--- src/rtl/vram_pkg.sv ---
// Shared definitions for the text VRAM writer/reader pair: bus widths, line origin,
// ASCII control codes and the reader FSM encoding.
package vram_pkg;

    localparam int VRAM_AW = 11;
    localparam int VRAM_DW = 8;

    localparam logic [VRAM_AW-1:0] TEXT_BASE = 11'd120;

    localparam logic [VRAM_DW-1:0] BS  = 8'h08;
    localparam logic [VRAM_DW-1:0] CR  = 8'h0D;
    localparam logic [VRAM_DW-1:0] NUL = 8'h00;

    typedef logic [1:0] rd_state_t;

    localparam rd_state_t ST_IDLE   = 2'd0;
    localparam rd_state_t ST_FETCH  = 2'd1;
    localparam rd_state_t ST_DRAIN  = 2'd2;
    localparam rd_state_t ST_FINISH = 2'd3;

    typedef struct packed {
        logic                last;
        logic [VRAM_DW-1:0]  data;
    } fifo_entry_t;

endpackage

--- src/rtl/vram_text_reader_if.sv ---
// Control, VRAM read port and byte-stream signals of the text line reader.
// master is the reader itself; slave is the surrounding logic and VRAM.
interface vram_text_reader_if;
    import vram_pkg::*;

    logic               start;
    logic [VRAM_AW-1:0] end_addr;
    logic [VRAM_AW-1:0] vaddr;
    logic [VRAM_DW-1:0] vdata;
    logic [VRAM_DW-1:0] out_data;
    logic               out_valid;
    logic               out_ready;
    logic               out_last;
    logic               busy;
    logic               done;
    logic [VRAM_AW-1:0] byte_count;

    modport master (
        input  start, end_addr, vdata, out_ready,
        output vaddr, out_data, out_valid, out_last, busy, done, byte_count
    );

    modport slave (
        output start, end_addr, vdata, out_ready,
        input  vaddr, out_data, out_valid, out_last, busy, done, byte_count
    );

endinterface

--- src/rtl/vram_text_reader_byte_skid_fifo.sv ---
// Small circular buffer of {last, data} entries absorbing VRAM reads while the
// consumer stalls. Caller guarantees no push when full and no pop when empty.
module byte_skid_fifo
    import vram_pkg::*;
#(
    parameter  int DEPTH = 2,
    localparam int PW    = (DEPTH > 1) ? $clog2(DEPTH) : 1,
    localparam int CW    = $clog2(DEPTH + 1)
) (
    input  logic          clk,
    input  logic          rst,
    input  logic          push,
    input  fifo_entry_t   push_entry,
    input  logic          pop,
    output fifo_entry_t   head,
    output logic [CW-1:0] count
);

    fifo_entry_t   mem_r [DEPTH];
    logic [PW-1:0] wr_ptr_r;
    logic [PW-1:0] rd_ptr_r;
    logic [CW-1:0] count_r;

    function automatic logic [PW-1:0] ptr_next(input logic [PW-1:0] p);
        if (p == PW'(DEPTH - 1)) begin
            return {PW{1'b0}};
        end else begin
            return p + PW'(1);
        end
    endfunction

    // Storage, pointers and occupancy; a simultaneous push and pop leaves count unchanged.
    always_ff @(posedge clk) begin
        if (rst) begin
            for (int i = 0; i < DEPTH; i++) begin
                mem_r[i] <= '{last: 1'b0, data: 8'h00};
            end
            wr_ptr_r <= {PW{1'b0}};
            rd_ptr_r <= {PW{1'b0}};
            count_r  <= {CW{1'b0}};
        end else begin
            if (push) begin
                mem_r[wr_ptr_r] <= push_entry;
                wr_ptr_r        <= ptr_next(wr_ptr_r);
            end
            if (pop) begin
                rd_ptr_r <= ptr_next(rd_ptr_r);
            end
            case ({push, pop})
                2'b10:   count_r <= count_r + CW'(1);
                2'b01:   count_r <= count_r - CW'(1);
                default: count_r <= count_r;
            endcase
        end
    end

    assign head  = mem_r[rd_ptr_r];
    assign count = count_r;

endmodule

--- src/rtl/vram_text_reader.sv ---
// Streams the typed text line (BASE_ADDR up to the latched cursor, exclusive) out of
// the text VRAM over a valid/ready byte interface; read-only user of one VRAM port.
module vram_text_reader
    import vram_pkg::*;
#(
    parameter logic [VRAM_AW-1:0] BASE_ADDR = TEXT_BASE,
    parameter int                 RD_LAT    = 1
) (
    input logic                clk,
    input logic                rst,
    vram_text_reader_if.master bus
);

    localparam int FIFO_DEPTH = RD_LAT + 1;
    localparam int CW         = $clog2(FIFO_DEPTH + 1);

    rd_state_t          state_r;
    logic [VRAM_AW-1:0] end_r;
    logic [VRAM_AW-1:0] vaddr_r;
    logic [VRAM_AW-1:0] byte_count_r;
    logic               busy_r;
    logic               done_r;
    logic [CW-1:0]      inflight_r;
    logic [RD_LAT-1:0]  tag_vld_r;
    logic [RD_LAT-1:0]  tag_last_r;

    logic               issue_s;
    logic               last_issue_s;
    logic               push_s;
    logic               pop_s;
    logic               fifo_valid_s;
    logic [CW:0]        occ_s;
    logic [CW-1:0]      fifo_count_s;
    fifo_entry_t        push_entry_s;
    fifo_entry_t        head_s;

    // Credit check: a byte leaving the FIFO this cycle frees its slot for a new issue,
    // which is what sustains one byte per cycle with a depth of only RD_LAT+1.
    always_comb begin
        fifo_valid_s      = (fifo_count_s != {CW{1'b0}});
        pop_s             = fifo_valid_s & bus.out_ready;
        push_s            = tag_vld_r[RD_LAT-1];
        push_entry_s.last = tag_last_r[RD_LAT-1];
        push_entry_s.data = bus.vdata;
        occ_s             = {1'b0, inflight_r} + {1'b0, fifo_count_s} - {{CW{1'b0}}, pop_s};
        issue_s           = (state_r == ST_FETCH) && (occ_s < (CW + 1)'(FIFO_DEPTH));
        last_issue_s      = issue_s && (vaddr_r == end_r - 11'd1);
    end

    byte_skid_fifo #(
        .DEPTH (FIFO_DEPTH)
    ) u_fifo (
        .clk        (clk),
        .rst        (rst),
        .push       (push_s),
        .push_entry (push_entry_s),
        .pop        (pop_s),
        .head       (head_s),
        .count      (fifo_count_s)
    );

    // Read-latency tag pipe and count of reads whose data has not yet reached the FIFO.
    always_ff @(posedge clk) begin
        if (rst) begin
            tag_vld_r  <= {RD_LAT{1'b0}};
            tag_last_r <= {RD_LAT{1'b0}};
            inflight_r <= {CW{1'b0}};
        end else begin
            tag_vld_r  <= (tag_vld_r << 1) | RD_LAT'(issue_s);
            tag_last_r <= (tag_last_r << 1) | RD_LAT'(last_issue_s);
            inflight_r <= inflight_r + CW'(issue_s) - CW'(push_s);
        end
    end

    // Line read sequencer; an empty line goes straight to FINISH without touching VRAM.
    always_ff @(posedge clk) begin
        if (rst) begin
            state_r      <= ST_IDLE;
            end_r        <= BASE_ADDR;
            vaddr_r      <= BASE_ADDR;
            busy_r       <= 1'b0;
            done_r       <= 1'b0;
            byte_count_r <= 11'd0;
        end else begin
            done_r <= 1'b0;
            if (pop_s) begin
                byte_count_r <= byte_count_r + 11'd1;
            end
            case (state_r)
                ST_IDLE: begin
                    if (bus.start) begin
                        end_r        <= bus.end_addr;
                        byte_count_r <= 11'd0;
                        if (bus.end_addr <= BASE_ADDR) begin
                            state_r <= ST_FINISH;
                            done_r  <= 1'b1;
                        end else begin
                            state_r <= ST_FETCH;
                            busy_r  <= 1'b1;
                        end
                    end
                end
                ST_FETCH: begin
                    if (issue_s) begin
                        vaddr_r <= vaddr_r + 11'd1;
                        if (last_issue_s) begin
                            state_r <= ST_DRAIN;
                        end
                    end
                end
                ST_DRAIN: begin
                    if ((inflight_r == {CW{1'b0}}) && !fifo_valid_s) begin
                        state_r <= ST_FINISH;
                        busy_r  <= 1'b0;
                        done_r  <= 1'b1;
                        vaddr_r <= BASE_ADDR;
                    end
                end
                ST_FINISH: begin
                    state_r <= ST_IDLE;
                end
                default: begin
                    state_r <= ST_IDLE;
                    busy_r  <= 1'b0;
                    vaddr_r <= BASE_ADDR;
                end
            endcase
        end
    end

    assign bus.vaddr      = vaddr_r;
    assign bus.out_valid  = fifo_valid_s;
    assign bus.out_data   = head_s.data;
    assign bus.out_last   = fifo_valid_s & head_s.last;
    assign bus.busy       = busy_r;
    assign bus.done       = done_r;
    assign bus.byte_count = byte_count_r;

endmodule
--- src/flat_wrapper.sv ---
// flat-port wrapper written by rule: the top's interface ports become plain ports
module vram_text_reader_flat import vram_pkg::*;
#(
    parameter logic [VRAM_AW-1:0] BASE_ADDR = TEXT_BASE,
    parameter int                 RD_LAT    = 1
)
  (clk, rst, bus_start, bus_end_addr, bus_vdata, bus_out_ready, bus_vaddr, bus_out_data, bus_out_valid, bus_out_last, bus_busy, bus_done, bus_byte_count);
  vram_text_reader_if bus_i ();
  input logic clk;
  input logic rst;
  input wire logic [$bits(bus_i.start)-1:0] bus_start;
  input wire logic [$bits(bus_i.end_addr)-1:0] bus_end_addr;
  input wire logic [$bits(bus_i.vdata)-1:0] bus_vdata;
  input wire logic [$bits(bus_i.out_ready)-1:0] bus_out_ready;
  output wire logic [$bits(bus_i.vaddr)-1:0] bus_vaddr;
  output wire logic [$bits(bus_i.out_data)-1:0] bus_out_data;
  output wire logic [$bits(bus_i.out_valid)-1:0] bus_out_valid;
  output wire logic [$bits(bus_i.out_last)-1:0] bus_out_last;
  output wire logic [$bits(bus_i.busy)-1:0] bus_busy;
  output wire logic [$bits(bus_i.done)-1:0] bus_done;
  output wire logic [$bits(bus_i.byte_count)-1:0] bus_byte_count;
  assign bus_i.start = bus_start;
  assign bus_i.end_addr = bus_end_addr;
  assign bus_i.vdata = bus_vdata;
  assign bus_i.out_ready = bus_out_ready;
  assign bus_vaddr = bus_i.vaddr;
  assign bus_out_data = bus_i.out_data;
  assign bus_out_valid = bus_i.out_valid;
  assign bus_out_last = bus_i.out_last;
  assign bus_busy = bus_i.busy;
  assign bus_done = bus_i.done;
  assign bus_byte_count = bus_i.byte_count;
  vram_text_reader #(.BASE_ADDR(BASE_ADDR), .RD_LAT(RD_LAT)) u_core (.clk(clk), .rst(rst), .bus(bus_i));
endmodule
--- config.mk ---
export PLATFORM = ihp-sg13g2
export DESIGN_NAME = vram_text_reader_flat
export DESIGN_NICKNAME = d
export VERILOG_FILES = /design/src/rtl/vram_pkg.sv /design/src/rtl/vram_text_reader_if.sv /design/src/rtl/vram_text_reader_byte_skid_fifo.sv /design/src/rtl/vram_text_reader.sv /design/src/flat_wrapper.sv
export SDC_FILE = /design/constraint.sdc
export NUM_CORES = 1
export LEC_CHECK = 0
export BUFFER_PORTS_ARGS = -buffer_cell sg13g2_buf_4
export CAP_MARGIN = 20
export CORE_UTILIZATION = 51
export DETAILED_ROUTE_END_ITERATION = 6
export MAX_ROUTING_LAYER = Metal4
export PLACE_DENSITY = 0.77
export SYNTH_ARGS = -nofsm -noshare
export SYNTH_HDL_FRONTEND = slang
export SYNTH_SLANG_ARGS = --single-unit
--- constraint.sdc ---
create_clock -name clk -period 1.2 [get_ports clk]
set_input_delay 0.24 -clock clk [delete_from_list [all_inputs] [get_ports clk]]
set_output_delay 0.24 -clock clk [all_outputs]
set_load 0.005 [all_outputs]
Yosys cells after proc, flatten, opt, wreduce, memory -nomap -nowiden
Memory sizes are Yosys's and may differ from the RTL's. A register that Yosys moved wholly into a read port is not among the register bits. Cells that the tools add are included.

Reductions and logical operators: 15. Multiplexer cells: 33. Bitwise logic cells: 2. Equal/unequal tests: 11. $lt $le $gt $ge: 2. $add $sub $neg: 11.

Operators by type and width (count): 2-to-1 mux 11 bit (5); adder 11 x 1 -> 11 bit (second input constant) (2); case mux 11 bit (2 select lines) (1); 2-to-1 mux 1 bit (17); equality test 11 bit (1); less-or-equal comparator 11 x 7 -> 1 bit (second input constant) (1); subtractor 11 x 1 -> 11 bit (second input constant) (1); 2-to-1 mux 2 bit (5); 2-to-1 mux 9 bit (1); OR reduction 9 bit (1); case mux 2 bit (4 select lines) (1); AND reduction 4 bit (2); nonzero test 2 bit (4); equality test 2 bit (second input constant) (3); inequality test 2 x 1 -> 1 bit (second input constant) (3); equality test 2 x 1 -> 1 bit (second input constant) (2); zero test 2 bit (2); inequality test 2 bit (second input constant) (2); case mux 1 bit (2 select lines) (2); case mux 2 bit (2 select lines) (1); adder 2 x 2 -> 3 bit (1); logical AND 1 bit (3); < comparator 3 x 2 -> 1 bit (second input constant) (1); AND reduction 3 bit (1); 9 further kinds (11).

Flip-flop bits (word level): 45. Memories: 1. Bits in writable memories: 18. Input port bits: 23. Output and inout bits: 34. Logic and storage cells: 87.

Memory list: u_core.u_fifo.mem_r (depth 2, bits a word 9, read ports 1, clocked after Yosys merged registers in 1, wr ports 2, line vram_text_reader_byte_skid_fifo.sv:19) `fifo_entry_t mem_r [DEPTH];`.

Depth between registers and ports, before layout
Gate-level depths: netlist of run 1.

Depth in word-level cells: 9. Mapped depth: 6. Depth with buffers taken out: 6.

Hierarchy
Synthesis of run 1 repeated with hierarchy kept, for this count alone.

Cell total of the unflattened synthesis: 364. Area, all modules: 6183.3 µm².

By module, submodules not included: vram_text_reader (times used 1, area an instance 4160.3 µm², sequential area each 2008.5 µm², cells an instance 252); byte_skid_fifo (times used 1, area an instance 2023.0 µm², sequential area each 1126.7 µm², cells an instance 112).

Least setup slack after synthesis of run 1
No wires, ideal clock.

Path kind: reg-to-reg. From: register u_core.vaddr_r[1] (netlist: u_core.bus.vaddr[1]). To: register u_core.vaddr_r[10] (netlist: u_core.bus.vaddr[10]). Path slack: -0.006 ns. Buffers on the path: 0. Stages on the path, launching flop included: 7. Data required time: 1.073 ns. Library setup time: 0.127 ns. Period minus slack after synthesis: 1.206 ns. Data arrival time: 1.079 ns. Cell sequence: dfrbpq_1 and2_1 and4_1 and3_1 nand4_1 or4_1 o21ai_1.

Word-level cells in the longest chain between the ends: 3.

RTL lines: start: declaration (line vram_text_reader.sv:19) `logic [VRAM_AW-1:0] vaddr_r;`; start signal: assignment (line vram_text_reader.sv:105) `vaddr_r <= vaddr_r + 11'd1;`; adder 11 x 1 -> 11 bit (line vram_text_reader.sv:105); 2-to-1 mux 11 bit (line vram_text_reader.sv:104) `if (issue_s) begin`; case mux 11 bit (2 select lines) (line vram_text_reader.sv:89) `case (state_r)`.

No other way between the ends. The select of a mux whose other input is x is not followed. A chain may end at the register's enable or synchronous reset.

Worst setup path in the final report of run 1
From: register u_core.end_r[1]. To: register u_core.tag_last_r.

Word-level cells in the longest chain between the ends: 3.

RTL lines: start: declaration (line vram_text_reader.sv:18) `logic [VRAM_AW-1:0] end_r;`; start signal: assignment (line vram_text_reader.sv:92) `end_r <= bus.end_addr;`; subtractor 11 x 1 -> 11 bit (line vram_text_reader.sv:47) `last_issue_s = issue_s && (vaddr_r == end_r - 11'd1);`; equality test 11 bit (line vram_text_reader.sv:47); logical AND 1 bit (line vram_text_reader.sv:47); end signal: assignment (line vram_text_reader.sv:66) `tag_last_r <= {RD_LAT{1'b0}};`; end signal: assignment (line vram_text_reader.sv:70) `tag_last_r <= (tag_last_r << 1) | RD_LAT'(last_issue_s);`; end: declaration (line vram_text_reader.sv:25) `logic [RD_LAT-1:0] tag_last_r;`.

No other way between the ends.

==> summary.txt, run 1 <==
Layout
  – Share of layout cells above drive strength 1: 0.202
  – Final Non-Filler Cells: 570
  – Final Net Count: slightly below 600
  – Final core utilization: 0.732
  – Fillers: a little over 500
  – Cell area after layout: roughly 8500 um^2
  – Number of diodes: 0
  – Layout area overhead: 37.9%
  – Footprint of the multi-input gates: 2920 um^2
  – Sequential Area: 3160 um^2

Floorplanning
  – Die Area: 21000 um^2
  – Starting Density: 0.531
  – Well-Tap Cells: 0
  – Cell Rows: 28
  – Die Y: roughly 140 um
  – Chip width: approximately 140 um
  – Core Region: ~12000 um^2
  – I/O pin total: 57

Critical path
  – Reg-to-Reg Start: u_core.end_r[1]
  – CP delay by family, top: simple AND/OR/NAND/NOR gates
  – CP endpoint kind: register
  – Buf/Inv on CP: 0
  – Slowest CP cell: nor4_2
  – Startpoint types: register
  – CP arrival: about 1.5 ns
  – Crit Path Class: reg -> reg
  – Max incr delay on CP: around 0.22 ns
  – Worst reg2reg path endpoint: u_core.tag_last_r
  – Slack of the worst reg-to-reg path: -0.13 ns
  – R2R depth: 6
  – Crit path cell chain: nor4_2, xnor2_1, nand4_1, nor4_2, nand4_1, nor2_1
  – Critical path peak fanout: 4
  – Required time of the critical path: approximately 1.4 ns

Min path
  – Hold Path Depth: 2
  – Hold wc startpoint: rst
  – Type of the most critical hold path: in -> reg
  – Hold endpoint: u_core.u_fifo.mem_r[0][8]

GRT
  – Vias in the first global route: between 3000 and 4000
  – Grt ovf: 0
  – First-pass GRT wire length: roughly 19000 um
  – Antenna violations before repair: 0
  – Largest net degree at the start of global routing: 17
  – GRT Util Overall: 0.110

Job
  – Maxcap violations: 0

Yosys
  – Sequential share of the synthesized area: 0.510
  – Most frequent cell after synthesis: dfrbpq_1
  – Simple-gate share of the synthesized area: 0.245
  – Register bit total from synthesis: 64
  – Post-synthesis xor/xnor area fraction: 0.0827
  – Post-synth top area share: 0.510
  – Number of library cell types mapped by synthesis: 30
  – YS warnings: 1
  – Top_reg_cell synth: dfrbpq_1
  – Top cell type by total area after synthesis: dfrbpq_1
  – Share of synthesized area spent on multiplexers: 0.0620
  – Syn_area_per_cell: 16.9 um^2
  – Mapped cell area: a little over 6000 um^2
  – Synthesized instance count: between 300 and 400
  – Top cells by count, synth: 64 x dfrbpq_1, 47 x nand2_1, 39 x nor2_1
  – Compound-Gate Fraction of Synth Area: 0.0762
  – Main combinational cell family by area after synthesis: simple AND/OR/NAND/NOR gates
  – Synth top area cells: dfrbpq_1 51%, mux2_1 6.2%, nand2_1 5.6%

Timing
  – RSZ-0062 raised after global routing: yes
  – Slew Viols, Final: 0
  – Final worst slack: -0.126 ns
  – Setup TNS: -0.358 ns
  – Final period util: 1.11
  – Worst-Margin Slew: approximately 0.29 ns
  – Setup violations, final: 3
  – Final hold slack: between 0.07 and 0.08 ns
  – Max Fclk: ~750 MHz
  – Pins over their fanout limit: 1
  – Final hold vios: 0
  – Layout Skew: between 0.004 and 0.005 ns
  – Slew headroom: 0.884
  – Min Tclk post-route: approximately 1.3 ns

Clock network
  – Clk slew on worst S/H paths: ~0.030 ns
  – Sink Count: 64
  – TritonCTS clock tree: done
  – H-Tree Depth: 4
  – Clk Latency, worst-skew pair: approximately 0.33 ns
  – CTS Buf Count: 17
  – Post-CTS Hold Buffers: 0
  – Clock Root Buffer: buf_4
  – Clock buffer depth: 2

Place
  – Pre-CTS setup slack: -0.101 ns
  – DP Wirelength: roughly 9000 um
  – GP Congestion: ~0.6
  – PortBufs: 56
  – Area post-placement: just under 8000 um^2
  – Placed insts: 535

Detailed routing
  – DRT Wirelength: around 12000 um
  – Drt via density: about 5.3
  – Number of remaining DRC errors: 0
  – Antenna Nets Post-Route: 0
  – Wire per inst: approximately 21 um
  – Total number of vias: around 3000
  – Iteration count of the initial detailed-routing pass: 4
  – Detailed Route Iter0 Violations: 182

Power and ir drop
  – Lkg Pwr: approximately 250 nW
  – Peak supply drop: between 15 and 20 mV
  – Total power: 5.43 mW
  – Power density cells: around 640 nW/um^2

Outcome
  – Outcome: finished, violations left
  – Failing checks: max-fanout violations, negative setup slack
## how the worst max path moves through the flow
stage,startpoint,endpoint,cells after the start
finish,u_core.end_r[1],u_core.tag_last_r,6
global route,u_core.end_r[3],u_core.state_r[0],7
CTS,u_core.end_r[3],u_core.tag_last_r,7
floorplan,u_core.end_r[1],u_core.state_r[0],6
detailed placement,u_core.end_r[1],u_core.tag_last_r,6
global placement,bus_out_ready,u_core.tag_last_r,8
## report_power, final
group	switching, mW	internal (mW)
Clock	0.582	1.00
Combinational	0.362	0.372
Sequential	0.0776	3.03
## layer usage
layer / global-route usage / up-vias / wire length [um]
Metal5: - / - / 0
Metal4: 0.00109 / 0 / 408
Metal3: 0.118 / 61 / 4790
Metal2: 0.210 / 1346 / 6860
Metal1: - / 1634 / -
## state kept, by name, indices dropped and copies added, names as in the netlist, named ones only
register                count
u_core.u_fifo.mem_r        18
u_core.bus.byte_count      11
u_core.bus.vaddr           11
u_core.end_r               11
u_core.inflight_r           2
u_core.state_r              2
u_core.u_fifo.count         2
u_core.bus.busy             1
u_core.bus.done             1
u_core.push_s               1
u_core.tag_last_r           1
u_core.u_fifo.rd_ptr_r      1
u_core.u_fifo.wr_ptr_r      1
## cell type report
| class | count | area share |
|---|---|---|
| flip-flops and latches | 64 | 0.372 |
| multi-input cells | 276 | 0.344 |
| repair buffers | 138 | 0.175 |
| tie cells | 64 | 0.0548 |
| clock buffers | 17 | 0.0463 |
| inverters | 11 | 0.00728 |
## layout by cell type (no fill, tap or decap), types with 3 or more instances in the layout
| master | synthesis | routed |
|---|---|---|
| a21o_1 | 5 | 5 |
| nor3_1 | 7 | 5 |
| nor2_1 | 39 | 36 |
| and2_1 | 3 | 3 |
| xnor2_1 | 17 | 17 |
| inv_1 | 11 | 10 |
| buf_2 | 0 | 15 |
| dfrbpq_1 | 64 | 53 |
| or4_1 | 3 | 3 |
| nor4_1 | 5 | 3 |
| buf_8 | 0 | 19 |
| o21ai_1 | 11 | 11 |
| nor3_2 | 1 | 3 |
| nand2b_1 | 11 | 11 |
| buf_1 | 11 | 64 |
| nor4_2 | 1 | 3 |
| nand3_1 | 10 | 10 |
| or2_1 | 5 | 5 |
| buf_4 | 0 | 57 |
| nor2_2 | 1 | 4 |
| a21oi_1 | 28 | 27 |
| nand4_1 | 10 | 10 |
| dfrbpq_2 | 0 | 11 |
| nor2b_1 | 20 | 20 |
| tiehi | 1 | 64 |
| mux2_1 | 21 | 21 |
| xor2_1 | 18 | 18 |
| nand2_1 | 47 | 47 |
## logic make-up after synthesis
kind of cell / after synthesis
compound gates: 48
xor+xnor: 35
buf+inv: 22
flops: 64
mux: 21
other cells: 1
simple gates: 172
## what timing repair did
item,CTS,global route
setup endpoints to repair,11,17
gates cloned,0,0
setup buffers,3,15
endpoints found under the hold margin,0,0
pin swaps,11,20
gates resized for setup,12,19
Power figures use the tool's default switching activity.
==> run 2: changes to the inputs <==
Settings changed: CORE_UTILIZATION 51 to 40, PLACE_DENSITY 0.77 to default.
==> run 2 against run 1 <==
- flip-flop and latch count stayed put
- non-clock buffer count is 4 higher
- the flow still finishes with violations (max-fanout violations, negative setup slack)
- sequential share of layout area is 0.053 points lower
- critical path type unchanged
- routed wire length is 3.9% lower
- clock skew hardly changed
- clock-buffer cell count stayed put
- final cell count is 0.70% higher
- highest routed layer unchanged
- worst hold slack better by 0.0019 ns
==> summary.txt, run 2 (same netlist as run 1, synthesis figures left out) <==
Outcome
  – Outcome: finished, violations left
  – Failing checks: max-fanout violations, negative setup slack

Detailed routing
  – Iteration count of the initial detailed-routing pass: 4
  – Number of remaining DRC errors: 0
  – Routed wl Metal4: around 180 um
  – WL Metal3: ~5000 um
  – Total number of vias: 2960
  – Antenna Nets Post-Route: 0
  – Detailed Route Iter0 Violations: around 140
  – Wire per inst: 20.2 um
  – Drt via density: between 5 and 6
  – DRT Metal2 WL: approximately 6400 um
  – DRT Wirelength: 11600 um

Clock network
  – TritonCTS clock tree: done
  – Clk slew on worst S/H paths: 0.03 ns
  – H-Tree Depth: 4
  – Clk Latency, worst-skew pair: between 0.3 and 0.4 ns
  – Clock Root Buffer: buf_4
  – Clock buffer depth: 2
  – Sink Count: 64
  – CTS Buf Count: 17

Critical path
  – Crit path cell chain: buf_1, or4_1, nor3_2, o21ai_1, a221oi_1, nand4_1, a21o_1
  – CP endpoint kind: register
  – Worst reg2reg path endpoint: u_core.state_r[0]
  – Required time of the critical path: approximately 1.4 ns
  – Reg-to-Reg Start: u_core.end_r[4]
  – CP arrival: around 1.4 ns
  – Max incr delay on CP: about 0.22 ns
  – Slowest CP cell: or4_1
  – Startpoint types: register
  – Critical path peak fanout: 3
  – Crit Path Class: reg -> reg
  – R2R depth: 7
  – Slack of the worst reg-to-reg path: -0.03 ns

Power and ir drop
  – Lkg Pwr: about 450 nW
  – Power density cells: around 640 nW/um^2
  – Peak supply drop: around 14 mV
  – Total power: 5.44 mW

Timing
  – Final hold vios: 0
  – Max Fclk: 815 MHz
  – RSZ-0062 raised after global routing: yes
  – Setup TNS: -0.0313 ns
  – Layout Skew: 0.00420 ns
  – Setup violations, final: 2
  – Slew headroom: 0.892
  – Worst-Margin Slew: 0.271 ns
  – Final period util: 1.02
  – Final worst slack: -0.0273 ns
  – Pins over their fanout limit: 1
  – Slew Viols, Final: 0
  – Min Tclk post-route: 1.23 ns

Layout
  – Share of layout cells above drive strength 1: 0.193
  – Footprint of the multi-input gates: roughly 3000 um^2
  – Commonest non-fill, non-tap cell in the layout: buf_1
  – Final core utilization: 0.568
  – Most frequent cells in the layout: 73 x buf_1, 64 x tiehi, 57 x buf_4
  – Fillers: between 800 and 900
  – Final Net Count: between 500 and 600
  – Top reg by flops: u_core.u_fifo.mem_r
  – Sequential Area: ~3200 um^2
  – Number of diodes: 0
  – Number of flip-flops under the largest register name: 18
  – Layout area overhead: 38.0%
  – Cell area after layout: ~8500 um^2

GRT
  – First-pass GRT wire length: between 15000 and 20000 um
  – Largest net degree at the start of global routing: 17
  – Grt ovf: 0
  – Antenna violations before repair: 0
  – Vias in the first global route: 3108
  – GRT Util Overall: 0.0910

Floorplanning
  – Starting Density: 0.412
  – Core Region: 14900 um^2
  – Cell Rows: 32
  – Die Y: approximately 160 um
  – Chip width: roughly 160 um
  – I/O pin total: 57
  – Well-Tap Cells: 0
  – Die Area: approximately 25000 um^2

Min path
  – Hold wc startpoint: bus_end_addr[8]
  – Type of the most critical hold path: in -> reg
  – Hold endpoint: u_core.end_r[8]
  – Hold Path Depth: 3

Job
  – Maxcap violations: 0

Place
  – Area post-placement: about 8000 um^2
  – GP Congestion: a little over 0.6
  – PortBufs: between 50 and 60
  – DP Wirelength: 9240 um
run 2: metrics by stage:
stage	hold WS [ns]	setup slack, ns	cells
5_1_grt	0.0513	-0.146	574
3_3_place_gp	0.280	-0.0647	551
3_5_place_dp	0.293	-0.0862	551
6_report	0.0771	-0.0273	574
4_1_cts	0.0615	-0.0189	569
2_1_floorplan	0.269	0.00405	426
run 2: repair_timing:
action / in CTS / in global routing
pin swaps: 13 / 15
resized for setup: 11 / 17
endpoints found under the setup margin: 11 / 15
setup buffers: 1 / 5
hold buffers: 0 / 0
run 2: area by class of cell:
class                           count  area share
Sequential cell                    64       0.372
Multi-Input combinational cell    276       0.344
Timing Repair Buffer              142       0.176
Tie cell                           64      0.0548
Clock buffer                       17      0.0462
Inverter                           11     0.00706
run 2: how the worst max path moves through the flow:
| stage | from | end | cells after the start |
|---|---|---|---|
| after floorplan | u_core.end_r[1] | u_core.state_r[0] | 6 |
| after global placement | bus_out_ready | u_core.state_r[1] | 8 |
| after detailed placement | bus_out_ready | u_core.state_r[1] | 8 |
| after CTS | u_core.end_r[3] | u_core.state_r[0] | 6 |
| after global routing | u_core.end_r[0] | u_core.state_r[1] | 7 |
| final | u_core.end_r[4] | u_core.state_r[0] | 7 |
run 2: layer usage:
layer | track usage | vias up | share of wire
Metal2 | 0.170 | 1277 | 0.56
Metal3 | 0.100 | 43 | 0.43
Metal4 | 0 | 0 | 0.016
Metal1 | - | 1640 | -
Metal5 | - | - | 0
run 2: worst max-delay path: cells and delay by family (launching register included):
kind,cells,cell delay (ns)
AO/OA/AOI/OAI,3,0.39
AND/OR/NAND/NOR,3,0.45
buffers and inverters,1,0.07
flip-flops,1,0.19
run 2: where the power goes:
group	switching [mW]	total (mW)	internal, mW
combinational	0.359	0.752	0.393
sequential	0.0672	3.10	3.03
clock	0.590	1.59	1.00
==> run 3: changes to the inputs <==
Settings changed: CORE_MARGIN from default to 18, CTS_BUF_LIST from default to sg13g2_buf_4.
==> run 3 against run 2 <==
- the flow still finishes with violations (max-fanout violations, negative setup slack)
- critical path depth increased by 1
- register-to-register slack got worse by 0.07 ns
- flip-flop and latch count is the same
- worst setup slack lost 0.069 ns
- non-clock buffer count is 4 higher
- utilization fell by 0.64 points
- final cell count is 0.70% higher
- maximum frequency down 5.3%
- sequential power about the same
- worst hold slack improved by 0.035 ns
- largest cell class unchanged
==> summary.txt, run 3 (same netlist as run 1, synthesis figures left out) <==
Power and ir drop
  – Power density cells: 579 nW/um^2
  – Lkg Pwr: ~450 nW
  – Total power: slightly below 5 mW
  – Peak supply drop: ~6.5 mV

Critical path
  – CP endpoint kind: register
  – Critical path peak fanout: 4
  – Crit path cell chain: or4_1, buf_1, nor2_2, a21oi_2, nor4_1, nand4_1, buf_2, a21oi_1
  – Required time of the critical path: 1.35 ns
  – CP delay by family, top: simple AND/OR/NAND/NOR gates
  – Buf/Inv on CP: 2
  – CP arrival: 1.45 ns
  – Slowest CP cell: or4_1
  – Max incr delay on CP: approximately 0.28 ns
  – Crit Path Class: reg -> reg
  – Startpoint types: register

GRT
  – Grt ovf: 0
  – First-pass GRT wire length: about 19000 um
  – Vias in the first global route: approximately 3100
  – Antenna violations before repair: 0
  – Largest net degree at the start of global routing: 17
  – GRT Util Overall: 0.0906

Timing
  – Max Fclk: 771 MHz
  – Setup violations, final: 3
  – Slew headroom: 0.890
  – Final period util: 1.08
  – Final hold slack: approximately 0.11 ns
  – Final hold vios: 0
  – Pins over their fanout limit: 1
  – Slew Viols, Final: 0
  – RSZ-0062 raised after global routing: yes
  – Layout Skew: 0.00765 ns
  – Worst-Margin Slew: ~0.28 ns
  – Final worst slack: -0.0963 ns
  – Min Tclk post-route: about 1.3 ns

Layout
  – Commonest non-fill, non-tap cell in the layout: buf_4
  – Final Net Count: about 600
  – Most frequent cells in the layout: 74 x buf_4, 72 x buf_1, 64 x tiehi
  – Number of diodes: 0
  – Cell area after layout: between 8000 and 9000 um^2
  – Layout area overhead: 36.4%
  – Fillers: about 850
  – Number of flip-flops under the largest register name: 18
  – Top reg by flops: u_core.u_fifo.mem_r
  – Footprint of the multi-input gates: between 2000 and 3000 um^2
  – Share of layout cells above drive strength 1: 0.196
  – Sequential Area: 3150 um^2

Floorplanning
  – Well-Tap Cells: 0
  – Core Region: ~15000 um^2
  – I/O pin total: 57
  – Starting Density: 0.412
  – Cell Rows: 32
  – Chip width: approximately 160 um
  – Die Area: approximately 26000 um^2
  – Die Y: roughly 160 um

Place
  – DP Wirelength: between 9000 and 10000 um
  – Pre-CTS setup slack: -0.113 ns
  – GP Congestion: between 0.5 and 0.6
  – Area post-placement: 7970 um^2
  – PortBufs: 56

Detailed routing
  – Number of remaining DRC errors: 0
  – Detailed Route Iter0 Violations: about 140
  – Drt via density: ~5.2
  – Wire per inst: between 20 and 25 um
  – DRT Wirelength: ~12000 um
  – Antenna Nets Post-Route: 0
  – Total number of vias: approximately 3000
  – Iteration count of the initial detailed-routing pass: 4

Clock network
  – Post-CTS Hold Buffers: 0
  – H-Tree Depth: 4
  – Sink Count: 64
  – Clock buffer depth: 2
  – CTS Buf Count: 17
  – TritonCTS clock tree: done
  – Clock Root Buffer: buf_4
  – Clk slew on worst S/H paths: ~0.040 ns
  – Clk Latency, worst-skew pair: 0.29 ns

Outcome
  – Failing checks: max-fanout violations, negative setup slack
  – Outcome: finished, violations left

Job
  – Maxcap violations: 0

Min path
  – Type of the most critical hold path: in -> reg
run 3: changes by cell type in the layout (fill, tap and decap cells not counted), moves of 2 or more:
cell / delta
a21oi_2: +2
dfrbpq_2: -3
buf_2: +3
buf_8: -15
a21oi_1: -2
dfrbpq_1: +3
buf_4: +17
run 3: final timing paths:
path / startpoint / endpoint / slack, ns / depth (start not counted)
worst max-delay path: u_core.end_r[2] / u_core.state_r[1] / -0.1 / 8
worst min-delay path: rst / u_core.u_fifo.wr_ptr_r / 0.11 / 2
worst max register to register: u_core.end_r[2] / u_core.state_r[1] / -0.1 / 8
worst min register to register: u_core.bus.busy / u_core.bus.busy / 0.29 / 2
run 3: cell type report:
class,instances,area share
flip-flops and latches,64,0.375
clock buffers,17,0.0294
multi-input cells,276,0.348
inverters,11,0.00714
tie cells,64,0.0554
repair buffers,146,0.185
run 3: metal layers:
layer	share of wire	GRT usage	routed length, um	vias to the layer above
Metal5	0	-	0	-
Metal4	0.019	0.000884	228	0
Metal3	0.41	0.0979	4960	47
Metal2	0.57	0.171	6780	1319
Metal1	-	-	-	1654
run 3: stage by stage:
step / utilization / TNS (ns) / std cells
floorplan: - / 0 / 426
global placement: 0.534 / -0.419 / 550
detailed placement: 0.534 / -0.596 / 550
CTS: 0.555 / -0.176 / 571
global route: 0.562 / -0.492 / 578
finish: 0.562 / -0.231 / 578
run 3: worst reg2reg max path: stages (launching register included):
cell and delay, ns:
dfrbpq_2 0.20, or4_1 0.28, buf_1 0.11, nor2_2 0.08, a21oi_2 0.05, nor4_1 0.15
nand4_1 0.12, buf_2 0.11, a21oi_1 0.07
run 3: power by group:
| part | switching (mW) | total (mW) | internal [mW] |
|---|---|---|---|
| sequential | 0.0672 | 3.09 | 3.02 |
| clock | 0.492 | 1.01 | 0.514 |
| combinational | 0.367 | 0.759 | 0.392 |
run 3: repair_timing:
| action | CTS | global route |
|---|---|---|
| pin swaps | 9 | 19 |
| resized for setup | 10 | 16 |
| setup buffers | 4 | 8 |
| setup endpoints to repair | 7 | 20 |
| cloned | 0 | 0 |
| hold endpoints to repair | 0 | 0 |
